**src/rtl/wb_pkg.sv**
```systemverilog
// Shared definitions for the writeback stage: opcode classes, load-queue entry and load data extension.
// Define WB_SIGN_EXT_EN to enable the signed-byte and halfword loads.
package wb_pkg;

    localparam int WB_DATA_W = 32;
    localparam int LQ_RD_W   = 4;

    localparam logic [4:0] OP_LOAD   = 5'b10000;
    localparam logic [4:0] OP_STORE  = 5'b10001;
    localparam logic [4:0] OP_LOADB  = 5'b10010;
    localparam logic [4:0] OP_CMP    = 5'b01010;
`ifdef WB_SIGN_EXT_EN
    localparam logic [4:0] OP_LOADSB = 5'b10011;
    localparam logic [4:0] OP_LOADH  = 5'b10100;
`endif

    typedef struct packed {
        logic [LQ_RD_W-1:0] rd;
        logic               byte_ld;
`ifdef WB_SIGN_EXT_EN
        logic               sign;
        logic               half;
`endif
    } lq_entry_t;

    function automatic logic [WB_DATA_W-1:0] ext_load(lq_entry_t e, logic [WB_DATA_W-1:0] d);
        logic [WB_DATA_W-1:0] r;
        r = d;
`ifdef WB_SIGN_EXT_EN
        if (e.half)
            r = {{(WB_DATA_W-16){1'b0}}, d[15:0]};
        else if (e.byte_ld)
            r = {{(WB_DATA_W-8){e.sign & d[7]}}, d[7:0]};
`else
        if (e.byte_ld)
            r = {{(WB_DATA_W-8){1'b0}}, d[7:0]};
`endif
        return r;
    endfunction

endpackage

```
**src/rtl/wb_load_queue.sv**
```systemverilog
// In-order outstanding-load FIFO; every slot and its valid bit are exposed so the
// parent can build the pending-load scoreboard. DEPTH must be a power of two.
module wb_load_queue
    import wb_pkg::*;
#(
    parameter int DEPTH = 4,
    localparam int PW = $clog2(DEPTH),
    localparam int CW = PW + 1
) (
    input  logic                   clk,
    input  logic                   reset,
    input  logic                   push_i,
    input  lq_entry_t              push_entry_i,
    input  logic                   pop_i,
    output logic                   full_o,
    output logic                   empty_o,
    output logic [CW-1:0]          count_o,
    output lq_entry_t              head_o,
    output lq_entry_t [DEPTH-1:0]  entries_o,
    output logic [DEPTH-1:0]       valid_o
);

    logic [PW-1:0]          wptr_q, rptr_q;
    logic [CW-1:0]          count_q;
    lq_entry_t [DEPTH-1:0]  mem_q;
    logic [DEPTH-1:0]       vld_q;
    logic                   do_push, do_pop;

    assign full_o  = (count_q == CW'(DEPTH));
    assign empty_o = (count_q == '0);
    assign do_push = push_i && !full_o;
    assign do_pop  = pop_i && !empty_o;

    always_ff @(posedge clk or posedge reset) begin
        if (reset) begin
            wptr_q  <= '0;
            rptr_q  <= '0;
            count_q <= '0;
            mem_q   <= '0;
            vld_q   <= '0;
        end else begin
            if (do_push) begin
                mem_q[wptr_q] <= push_entry_i;
                vld_q[wptr_q] <= 1'b1;
                wptr_q        <= wptr_q + PW'(1);
            end
            if (do_pop) begin
                vld_q[rptr_q] <= 1'b0;
                rptr_q        <= rptr_q + PW'(1);
            end
            case ({do_push, do_pop})
                2'b10:   count_q <= count_q + CW'(1);
                2'b01:   count_q <= count_q - CW'(1);
                default: count_q <= count_q;
            endcase
        end
    end

    assign count_o   = count_q;
    assign head_o    = mem_q[rptr_q];
    assign entries_o = mem_q;
    assign valid_o   = vld_q;

endmodule

```
**src/rtl/reg_writeback_unit.sv**
```systemverilog
// Writeback stage: picks ALU result or returning load data for the single register-file
// write port, tracks outstanding loads in order. WB_SIGN_EXT_EN adds LOADSB/LOADH.
module reg_writeback_unit
    import wb_pkg::*;
#(
    parameter int DATA_W     = 32,
    parameter int REG_ADDR_W = 4,
    parameter int OPC_W      = 5,
    parameter int LQ_DEPTH   = 4
) (
    input  logic                        clk,
    input  logic                        reset,
    input  logic                        in_valid,
    output logic                        in_ready,
    input  logic [OPC_W-1:0]            in_opcode,
    input  logic                        in_cond_pass,
    input  logic [REG_ADDR_W-1:0]       in_rd,
    input  logic [DATA_W-1:0]           in_alu_result,
    input  logic                        mem_rvalid,
    input  logic [DATA_W-1:0]           mem_rdata,
    output logic                        rf_we,
    output logic [REG_ADDR_W-1:0]       rf_waddr,
    output logic [DATA_W-1:0]           rf_wdata,
    output logic [2**REG_ADDR_W-1:0]    load_pending,
    output logic [$clog2(LQ_DEPTH):0]   lq_count,
    output logic                        proto_err
);

    lq_entry_t                lq_push_ent, lq_head;
    lq_entry_t [LQ_DEPTH-1:0] lq_ent;
    logic [LQ_DEPTH-1:0]      lq_vld;
    logic                     lq_full, lq_empty;
    logic                     accept, is_load, no_write, push, pop, alu_wr;

    logic                     rf_we_q, rf_we_d;
    logic [REG_ADDR_W-1:0]    rf_waddr_q, rf_waddr_d;
    logic [DATA_W-1:0]        rf_wdata_q, rf_wdata_d;
    logic                     proto_err_q, proto_err_d;

    // Memory return owns the write port, so a return stalls issue for that cycle.
    assign in_ready = !mem_rvalid && !lq_full;
    assign accept   = in_valid && in_ready;

    always_comb begin
        is_load     = 1'b0;
        lq_push_ent = '0;
        lq_push_ent.rd = LQ_RD_W'(in_rd);
        case (in_opcode)
            OP_LOAD:   is_load = 1'b1;
            OP_LOADB:  begin is_load = 1'b1; lq_push_ent.byte_ld = 1'b1; end
`ifdef WB_SIGN_EXT_EN
            OP_LOADSB: begin is_load = 1'b1; lq_push_ent.byte_ld = 1'b1; lq_push_ent.sign = 1'b1; end
            OP_LOADH:  begin is_load = 1'b1; lq_push_ent.half = 1'b1; end
`endif
            default:   is_load = 1'b0;
        endcase
    end

    assign no_write = (in_opcode == OP_STORE) || (in_opcode == OP_CMP);
    assign push     = accept && in_cond_pass && is_load;
    assign alu_wr   = accept && in_cond_pass && !is_load && !no_write;
    assign pop      = mem_rvalid && !lq_empty;

    wb_load_queue #(.DEPTH(LQ_DEPTH)) u_lq (
        .clk          (clk),
        .reset        (reset),
        .push_i       (push),
        .push_entry_i (lq_push_ent),
        .pop_i        (pop),
        .full_o       (lq_full),
        .empty_o      (lq_empty),
        .count_o      (lq_count),
        .head_o       (lq_head),
        .entries_o    (lq_ent),
        .valid_o      (lq_vld)
    );

    always_comb begin
        rf_we_d     = 1'b0;
        rf_waddr_d  = rf_waddr_q;
        rf_wdata_d  = rf_wdata_q;
        proto_err_d = proto_err_q | (mem_rvalid && lq_empty);
        if (pop) begin
            rf_we_d    = 1'b1;
            rf_waddr_d = REG_ADDR_W'(lq_head.rd);
            rf_wdata_d = DATA_W'(ext_load(lq_head, WB_DATA_W'(mem_rdata)));
        end else if (alu_wr) begin
            rf_we_d    = 1'b1;
            rf_waddr_d = in_rd;
            rf_wdata_d = in_alu_result;
        end
    end

    always_ff @(posedge clk or posedge reset) begin
        if (reset) begin
            rf_we_q     <= 1'b0;
            rf_waddr_q  <= '0;
            rf_wdata_q  <= '0;
            proto_err_q <= 1'b0;
        end else begin
            rf_we_q     <= rf_we_d;
            rf_waddr_q  <= rf_waddr_d;
            rf_wdata_q  <= rf_wdata_d;
            proto_err_q <= proto_err_d;
        end
    end

    always_comb begin
        load_pending = '0;
        for (int i = 0; i < LQ_DEPTH; i++)
            if (lq_vld[i]) load_pending[lq_ent[i].rd] = 1'b1;
    end

    assign rf_we     = rf_we_q;
    assign rf_waddr  = rf_waddr_q;
    assign rf_wdata  = rf_wdata_q;
    assign proto_err = proto_err_q;

endmodule

```
**config.mk**
```make
export PLATFORM = asap7
export DESIGN_NAME = reg_writeback_unit
export DESIGN_NICKNAME = d
export VERILOG_FILES = /design/src/rtl/wb_pkg.sv /design/src/rtl/wb_load_queue.sv /design/src/rtl/reg_writeback_unit.sv
export SDC_FILE = /design/constraint.sdc
export NUM_CORES = 1
export LEC_CHECK = 0
export BUFFER_PORTS_ARGS = -buffer_cell BUFx2_ASAP7_75t_R
export CELL_PAD_IN_SITES_DETAIL_PLACEMENT = 1
export CELL_PAD_IN_SITES_GLOBAL_PLACEMENT = 2
export CORE_ASPECT_RATIO = 0.9
export CORE_MARGIN = 1.2
export CORE_UTILIZATION = 34
export CORNER = TC
export CTS_CLUSTER_DIAMETER = 50
export DETAILED_ROUTE_END_ITERATION = 6
export PLACE_DENSITY_LB_ADDON = 0.3
export SLEW_MARGIN = 20
export SYNTH_ARGS = -nofsm -noshare
export SYNTH_HDL_FRONTEND = slang
export SYNTH_SLANG_ARGS = --single-unit
```
**constraint.sdc**
```tcl
# times in ps, capacitances in fF
create_clock -name clk -period 340 [get_ports clk]
set_input_delay 51 -clock clk [delete_from_list [all_inputs] [get_ports clk]]
set_output_delay 51 -clock clk [all_outputs]
set_load 5 [all_outputs]
```
==> results of run 1 <==
[routing by layer]
layer  up-vias  routed length (um)  part of all wire, %  global-route usage (%)
M1        1846                   -                    -                       -
M2        2842                 696                   42                    20.0
M3         366                 744                   45                    14.9
M4          65                 170                   10                    2.99
M5           0                  58                  3.5                    2.45
M6           0                   0                    0                       0
M7           -                   0                    0                       0
[registers in the layout (all words and copies together) (netlist names)]
name	count
rf_wdata	32
u_lq.entries_o	20
rf_waddr	4
u_lq.valid_o	4
u_lq.count_o	3
u_lq.rptr_q	2
u_lq.wptr_q	2
proto_err	1
rf_we	1
[cell families (layout without fill, tap and decap cells)]
group	count (synthesis)	in the layout	synth area share, %
flops	69	69	44.8
compound gates	142	142	30.0
other cells	1	69	0.0749
simple gates	89	89	13.8
buf+inv	107	255	9.91
xor+xnor	5	5	1.37
[synth_stat cells]
master / instances / share of area, %
BUFx3: 6 / 0.90
BUFx6f: 3 / 0.75
AND2x2: 12 / 1.8
AO21x1: 26 / 3.9
AND2x4: 2 / 0.50
OR3x1: 4 / 0.60
OR4x1: 7 / 1.2
XNOR2x2: 5 / 1.4
AOI21x1: 1 / 0.20
AO222x2: 24 / 7.2
OA33x2: 3 / 0.75
BUFx2: 18 / 2.2
AND4x1: 1 / 0.17
AO211x2: 1 / 0.40
NOR2x1: 5 / 0.75
OA211x2: 23 / 4.6
NAND2x1: 31 / 4.6
OA21x2: 26 / 4.5
NAND3x1: 1 / 0.27
AO221x1: 16 / 4.0
DFFASRHQNx1: 69 / 45
INVx1: 79 / 5.9
AOI22x1: 2 / 0.50
AO32x1: 16 / 3.2
AND3x1: 23 / 3.4
INVx2: 1 / 0.10
OAI21x1: 4 / 0.80
OR2x2: 3 / 0.45
TIEHIx1: 1 / 0.075
[worst min-delay path by stage]
stage / startpoint / endpoint / slack, ps / cells past startpoint
2_1_floorplan: proto_err / proto_err / 54 / 1
3_5_place_dp: proto_err / proto_err / 56 / 1
3_3_place_gp: proto_err / proto_err / 55 / 1
5_1_grt: in_alu_result[18] / rf_wdata[18] / 7 / 2
6_report: in_alu_result[30] / rf_wdata[30] / 13 / 2
4_1_cts: in_alu_result[26] / rf_wdata[26] / 10 / 2
[power by group through the flow]
stage	clock [W]	combinational (W)	sequential (W)
2_1_floorplan	0	0.000411	0.000350
3_3_place_gp	0	0.000533	0.000351
3_5_place_dp	0	0.000537	0.000353
4_1_cts	0.000175	0.000540	0.000346
5_1_grt	0.000183	0.000562	0.000349
6_report	0.000172	0.000539	0.000345
[timing repair]
action,in CTS,in global routing
gates resized for setup,0,16
endpoints found under the setup margin,9,26
setup buffers,12,3
[through the flow]
step                      worst slack (ps)  cell area, um2
after floorplan                       56.5            61.4
after global placement                9.13            72.6
after detailed placement              7.85            72.6
after CTS                            0.667            75.5
after global routing                -0.433            76.0
final                                 7.94            76.0
[cell type report]
class / instances / area share (%)
sequential: 69 / 34.4
tie: 69 / 3.97
clock buffer: 14 / 2.30
inverter: 80 / 4.66
tap: 90 / 3.45
multi-input combinational: 236 / 34.9
timing repair buffer: 161 / 16.3
==> impl_metrics.tcl, run 1 <==
set metrics [dict create \
    rsz0062_at_grt "yes" \
    yosysSeqAreaShare_pct 44.8 \
    layout_common_cells "BUFx2, INVx1, DFFASRHQNx1, TIEHIx1, BUFx3" \
    crit_end "load_pending[8]" \
    drc 0 \
    holdWs_ps 12.8 \
    power_per_cell_area_nw_per_um2 13900 \
    reg2reg_slack_ps 24 \
    wl_per_cell_um 2.32 \
    clock_latency_ps 62 \
    clock.fmax_mhz 3010 \
    power.switching_w 0.000420 \
    crit_chain "INVx1 -> AND2x2 -> AO32x1 -> AO221x1 -> BUFx3" \
    dieArea_um2 241 \
    ys_ff_latch 69 \
    routed_via_density 7.12 \
    fin_cells 719 \
    cp_data_arrival_time_ps 281 \
    drive_gt1_share_pct 44.5 \
    final_antenna_net_count 0 \
    cts_buffer_depth 2 \
    place_congestion 0.577 \
    grt_max_degree 70 \
    grt-ovfl-total 0 \
    crit_path_start_kind "register" \
    vias 5119 \
    multiInputGateArea_um2 26.5 \
    netlist_area_um2 58.4 \
    ys_types 29 \
    end_kind "primary output" \
    p_int_w 0.000637 \
    coreArea_um2 167 \
    fin_tns_setup_ps 0 \
    dr.pass1.iters 5 \
    status "finished, final reports clean" \
    comb_power_share_pct 51.1 \
    synthCells 413 \
    port_buffers 135 \
    total_power_w 0.00106 \
    nets 704 \
    hold_buffers 0 \
    die_h_um 14.8 \
    r2r-end "rf_wdata[4]" \
    initial_core_util_pct 34.9 \
    hold_class "in2reg" \
    crit_family "flip-flops" \
    grt_pass1_vias 4751 \
    cts.htree.levels 3 \
    finalSetupViolCount 0 \
    dp_cells 690 \
    clkPwrFrac_pct 16.3 \
    worstRegToRegCells 5 \
    clock-skew-final_ps 3.91 \
    startpoint "u_lq.entries_o[9]" \
    post-dp-hpwl_mm 1.26 \
    slew-limit-headroom_pct 55.3 \
    clock-sinks 69 \
    ir_drop_mv 3.70 \
    cp_slowest_stage_delay_ps 81 \
    post-route-min-period_ps 332 \
    final-seq-area_um2 26.2 \
    drtIter0Drc 215 \
    reg2reg_from "u_lq.count_o[2]" \
    nFillCells 1124 \
    cts.clk_slew.worst_paths_ps 21 \
    maxCapViolCount 0 \
    hold_viol_final 0 \
    crit_required_ps 289 \
    pin_count 136 \
    final_max_slew_viol_count 0 \
    worst_path_max_delay_cell "DFFASRHQNx1" \
    routed_wl_mm 1.67 \
    layout_commonest_cell "BUFx2" \
    grt_pass1_wl_mm 2.55 \
    period_share_pct 97.7 \
    utilization_pct 45.4 \
    syn_area_per_cell_um2 0.141 \
    power.share.sequential_pct 32.7 \
    cts_inserted_buffers 9 \
    p_leak_nw 59.8 \
    die_w_um 16.2 \
    syn2layout_area_growth_pct 30.0 \
    track_usage_pct 8.21 \
    tightest_slew_ps 143 \
    cp.depth 5 \
    worstPathMaxFanout 6 \
    worst-path-buf-inv 2 \
    antenna_cells 0 \
    cts_root_buffer "BUFx4" \
    row_count 45 \
    path_class "reg2out" \
    switching_share_pct 39.7 \
    yosys_warnings 1 \
    cts_tree "done" \
]
(Power assumes the default switching activity.)
==> run 2: changes to the inputs <==
==> constraint.sdc (replaced) <==
# times in ps, capacitances in fF
create_clock -name clk -period 349 [get_ports clk]
set_input_delay 52.35 -clock clk [delete_from_list [all_inputs] [get_ports clk]]
set_output_delay 52.35 -clock clk [all_outputs]
set_load 5 [all_outputs]
==> run 2 against run 1 <==
Effect of this change:
- sequential share of layout area is 0.093 points higher
- total power fell by 2.4%
- largest cell class unchanged
- count of clock-buffer cells in the layout decreased by 2
- highest routed layer unchanged
- sequential power is 3% lower
- clock skew grew 0.34 ps
- non-clock buffer count down 2
- die area unchanged
- setup slack improved by 3.2 ps
==> impl_metrics.tcl, run 2 (synthesis gave the netlist of run 1 again) <==
set metrics [dict create \
    dr_wl_m4_um 165 \
    drtIter0Drc 176 \
    cts.clk_slew.worst_paths_ps 23 \
    end_kind "primary output" \
    vias 5139 \
    period_share_pct 96.8 \
    routed_wl_mm 1.64 \
    wl_m2_um 693 \
    p_leak_nw 59.0 \
    pin_count 136 \
    dieArea_um2 241 \
    hold_class "in2async" \
    die_h_um 14.8 \
    pre_cts_ws_ps 13.1 \
    power_per_cell_area_nw_per_um2 13600 \
    post-dp-hpwl_mm 1.23 \
    final_max_slew_viol_count 0 \
    drc 0 \
    layout_commonest_cell "BUFx2" \
    cts_inserted_buffers 9 \
    ir_drop_mv 3.06 \
    cp_data_arrival_time_ps 286 \
    clock_latency_ps 64 \
    cts.htree.levels 3 \
    largest_reg_flops 32 \
    track_usage_pct 8.12 \
    slew-limit-headroom_pct 65.8 \
    wl_per_cell_um 2.28 \
    crit_end "load_pending[11]" \
    dp_cells 689 \
    status "finished, final reports clean" \
    antenna_cells 0 \
    cts_root_buffer "BUFx4" \
    startpoint "u_lq.entries_o[7]" \
    place_congestion 0.573 \
    holdWs_ps 9.25 \
    cts_tree "done" \
    grt-ovfl-total 0 \
    initial_core_util_pct 34.9 \
    worstRegToRegCells 5 \
    utilization_pct 45.3 \
    syn2layout_area_growth_pct 29.7 \
    clock-skew-final_ps 4.24 \
    reg2reg_slack_ps 31 \
    routed.top_layer "M5" \
    crit_path_start_kind "register" \
    fin_tns_setup_ps 0 \
    port_buffers 135 \
    dr.pass1.iters 4 \
    hold_buffers 0 \
    crit_required_ps 297 \
    nets 702 \
    grt_pass1_vias 4554 \
    layout_common_cells "BUFx2, INVx1, DFFASRHQNx1, TIEHIx1, NAND2x1" \
    drive_gt1_share_pct 44.4 \
    finalSetupViolCount 0 \
    path_class "reg2out" \
    cts_buffer_depth 2 \
    routed_via_density 7.15 \
    reg2reg_from "u_lq.count_o[2]" \
    grt_pass1_wl_mm 2.51 \
    die_w_um 16.2 \
    final_antenna_net_count 0 \
    fin_cells 719 \
    grt_max_degree 46 \
    hold_viol_final 0 \
    r2r-end "rf_wdata[4]" \
    m3WireLength_um 716 \
    tightest_slew_ps 109 \
    setup_slack_ps 11.2 \
    worstPathMaxFanout 5 \
    coreArea_um2 167 \
    post-route-min-period_ps 338 \
    row_count 45 \
    maxCapViolCount 0 \
    clock-sinks 69 \
    clock.fmax_mhz 2960 \
]
run 2: changes by cell type in the layout (fill, tap and decap cells not counted), sizes merged:
cell  previous run  this run
BUF            175       171
INV             80        84
run 2: power by group:
group / leakage [nW] / internal (W) / switching [W]
clock: 2.31 / 0.0000850 / 0.0000874
combinational: 44.5 / 0.000223 / 0.000299
sequential: 12.2 / 0.000304 / 0.0000324
total: 59.0 / 0.000612 / 0.000418
run 2: per-stage QoR:
step                      power [W]  instance area, um2
after detailed placement   0.000865                72.6
after global placement     0.000860                72.6
final                       0.00103                75.8
after global routing        0.00107                75.8
after floorplan            0.000741                61.4
after CTS                   0.00104                75.3
run 2: layout make-up:
class	instances	area (um2)
clock buffers	12	1.50
clock inverters	4	0.335
fillers	1127	91.5
inverters	80	3.57
multi-input cells	236	26.4
flip-flops and latches	69	26.2
well taps	90	2.62
tie cells	69	3.02
repair buffers	159	12.1
run 2: per-layer routing:
metal | GRT usage, % | vias to the layer above
M3 | 14.1 | 349
M6 | 0 | 0
M7 | 0 | -
M4 | 3.07 | 65
M1 | - | 1844
M5 | 2.60 | 0
M2 | 20.2 | 2881
run 2: timing repair:
item,CTS,global route
gates cloned,0,0
setup buffers,11,3
resized for setup,0,8
hold endpoints to repair,0,0
endpoints found under the setup margin,9,22
run 2: worst min path at each step:
stage                   endpoint  slack [ps]  cells past startpoint              start
global route        rf_wdata[30]           5                      2  in_alu_result[30]
CTS                 rf_wdata[11]           8                      2              reset
floorplan              proto_err          54                      1          proto_err
finish              rf_wdata[12]           9                      2              reset
detailed placement     proto_err          57                      1          proto_err
global placement       proto_err          56                      1          proto_err
run 2: critical path, stage by stage, from the launching register on:
cell and delay (ps):
DFFASRHQNx1 77, OR3x1 46, OA33x2 43, INVx2 9
AO221x1 21, BUFx3 25
==> run 3: changes to the inputs <==
--- a/config.mk
+++ b/config.mk
@@ -5,6 +5,7 @@
 export SDC_FILE = /design/constraint.sdc
 export NUM_CORES = 1
 export LEC_CHECK = 0
+export ABC_AREA = 0
 export BUFFER_PORTS_ARGS = -buffer_cell BUFx2_ASAP7_75t_R
 export CELL_PAD_IN_SITES_DETAIL_PLACEMENT = 1
 export CELL_PAD_IN_SITES_GLOBAL_PLACEMENT = 2
==> constraint.sdc (replaced) <==
# times in ps, capacitances in fF
create_clock -name clk -period 349 [get_ports clk]
set_input_delay 0 -clock clk [delete_from_list [all_inputs] [get_ports clk]]
set_output_delay 0 -clock clk [all_outputs]
set_load 5 [all_outputs]
==> run 3 against run 2 <==
Effect of this change:
- clock power decreased by 10%
- global-route usage increased by 1.6 points
- total power grew 5.8%
- register-to-register slack got worse by 11 ps
- non-clock buffer count increased by 143
- setup slack improved by 9.0 ps
- worst hold slack got worse by 6.8 ps
- first-iteration DRC count rose by 2.3%
- combinational power grew 15%
- critical path type is now reg2reg
==> impl_metrics.tcl, run 3 (synthesis gave the netlist of run 1 again) <==
set metrics [dict create \
    status "finished, final reports clean" \
    clock-skew-final_ps 4.20 \
    track_usage_pct 9.70 \
    final_max_slew_viol_count 0 \
    worstPathMaxFanout 24 \
    cts_inserted_buffers 9 \
    slew-limit-headroom_pct 51.1 \
    maxCapViolCount 0 \
    power_per_cell_area_nw_per_um2 12700 \
    grt_max_degree 37 \
    pin_count 136 \
    die_h_um 14.8 \
    nets 845 \
    hold_class "in2reg" \
    setup_slack_ps 20.2 \
    crit_chain "BUFx3 -> AND2x2 -> AO21x1 -> OA211x2 -> AO222x2 -> BUFx2" \
    layout_commonest_cell "BUFx2" \
    ir_drop_mv 3.12 \
    drtIter0Drc 180 \
    dr.pass1.iters 4 \
    post-route-min-period_ps 329 \
    pre_cts_ws_ps 15.3 \
    hold_viol_final 0 \
    row_count 45 \
    fin_cells 862 \
    crit_required_ps 408 \
    routed_wl_mm 2.00 \
    drive_gt1_share_pct 54.4 \
    die_w_um 16.2 \
    p_leak_nw 66.2 \
    total_power_w 0.00109 \
    startpoint "u_lq.rptr_q[1]" \
    cp_slowest_stage_delay_ps 74 \
    finalSetupViolCount 0 \
    nFillCells 1238 \
    rsz0062_at_grt "no" \
    cts.clk_slew.worst_paths_ps 23 \
    layout_common_cells "BUFx2, INVx1, DFFASRHQNx1, TIEHIx1, NAND2x1" \
    dieArea_um2 241 \
    end_kind "register" \
    grt_pass1_wl_mm 3.01 \
    cp_data_arrival_time_ps 388 \
    cts_root_buffer "BUFx4" \
    min-delay-start "mem_rdata[1]" \
    tightest_slew_ps 156 \
    routed_via_density 6.73 \
    clock.fmax_mhz 3040 \
    period_share_pct 94.2 \
    path_class "reg2reg" \
    worst_path_max_delay_cell "DFFASRHQNx1" \
    dp_cells 686 \
    port_buffers 135 \
    cts.htree.levels 3 \
    cts_tree "done" \
    final_antenna_net_count 0 \
    largest_reg_flops 32 \
    drc 0 \
    reg2reg_from "u_lq.rptr_q[1]" \
    vias 5805 \
    grt_pass1_vias 5509 \
    grt-ovfl-total 0 \
    place_congestion 0.584 \
    coreArea_um2 167 \
    initial_core_util_pct 34.9 \
    syn2layout_area_growth_pct 46.4 \
    cts_buffer_depth 2 \
    wl_per_cell_um 2.32 \
    fin_tns_setup_ps 0 \
    clock-sinks 69 \
    clock_latency_ps 64 \
    antenna_cells 0 \
    crit_path_start_kind "register" \
    post-dp-hpwl_mm 1.24 \
]
## run 3: changes by cell type in the layout (fill, tap and decap cells not counted), sizes merged
cell	delta
BUF	+142
INV	+1
## run 3: final timing paths
path	endpoint	slack (ps)	cells past startpoint
max	rf_wdata[20]	20	6
max reg2reg	rf_wdata[20]	20	6
max in group asynchronous	u_lq.entries_o[19]	238	5
min reg2reg	proto_err	56	1
min	rf_wdata[1]	2	5
min in group asynchronous	rf_wdata[14]	3	4
## run 3: layer usage
layer,global-route usage (%),routed length [um],vias to the layer above
M7,0,0,-
M6,0,0,0
M5,2.10,62,0
M4,3.46,224,64
M3,19.4,971,428
M2,22.2,742,3183
M1,-,-,2130
## run 3: what timing repair did
action | 4_1_cts | 5_1_grt
setup buffers | 0 | 0
endpoints found under the setup margin | 0 | 11
hold endpoints to repair | 91 | 9
hold buffers | 142 | 18
resized for setup | 0 | 1
## run 3: power by group
part,leakage [nW],internal (W),total [W],switching (W)
clock,1.87,0.0000656,0.000154,0.0000883
sequential,12.2,0.000304,0.000339,0.0000350
combinational,52.2,0.000270,0.000598,0.000327
## run 3: worst max-delay path: cells and delay by family, from the launching register on
kind | cells | cell delay (ps)
AOI/OAI and AO/OA | 3 | 141
buffers and inverters | 2 | 66
DFF | 1 | 74
and+or+nand+nor | 1 | 32
## run 3: per-stage QoR
| stage | utilization, % | hold slack, ps | instance area, um2 |
|---|---|---|---|
| finish | 51.1 | 2.44 | 85.6 |
| global route | 51.1 | -0.298 | 85.6 |
| CTS | 50.3 | -22.4 | 84.2 |
| detailed placement | 43.2 | 30.2 | 72.3 |
| floorplan | - | 10.7 | 61.4 |
| global placement | 43.2 | 29.9 | 72.3 |
## run 3: final cells by class
| type | instances | area [um2] | area share, % |
|---|---|---|---|
| multi-input combinational | 236 | 26.4 | 30.9 |
| clock buffer | 11 | 1.17 | 1.36 |
| sequential | 69 | 26.2 | 30.6 |
| inverter | 80 | 3.54 | 4.14 |
| tie | 69 | 3.02 | 3.53 |
| timing repair buffer | 302 | 22.2 | 25.9 |
| tap | 90 | 2.62 | 3.07 |
| clock inverter | 5 | 0.423 | 0.494 |
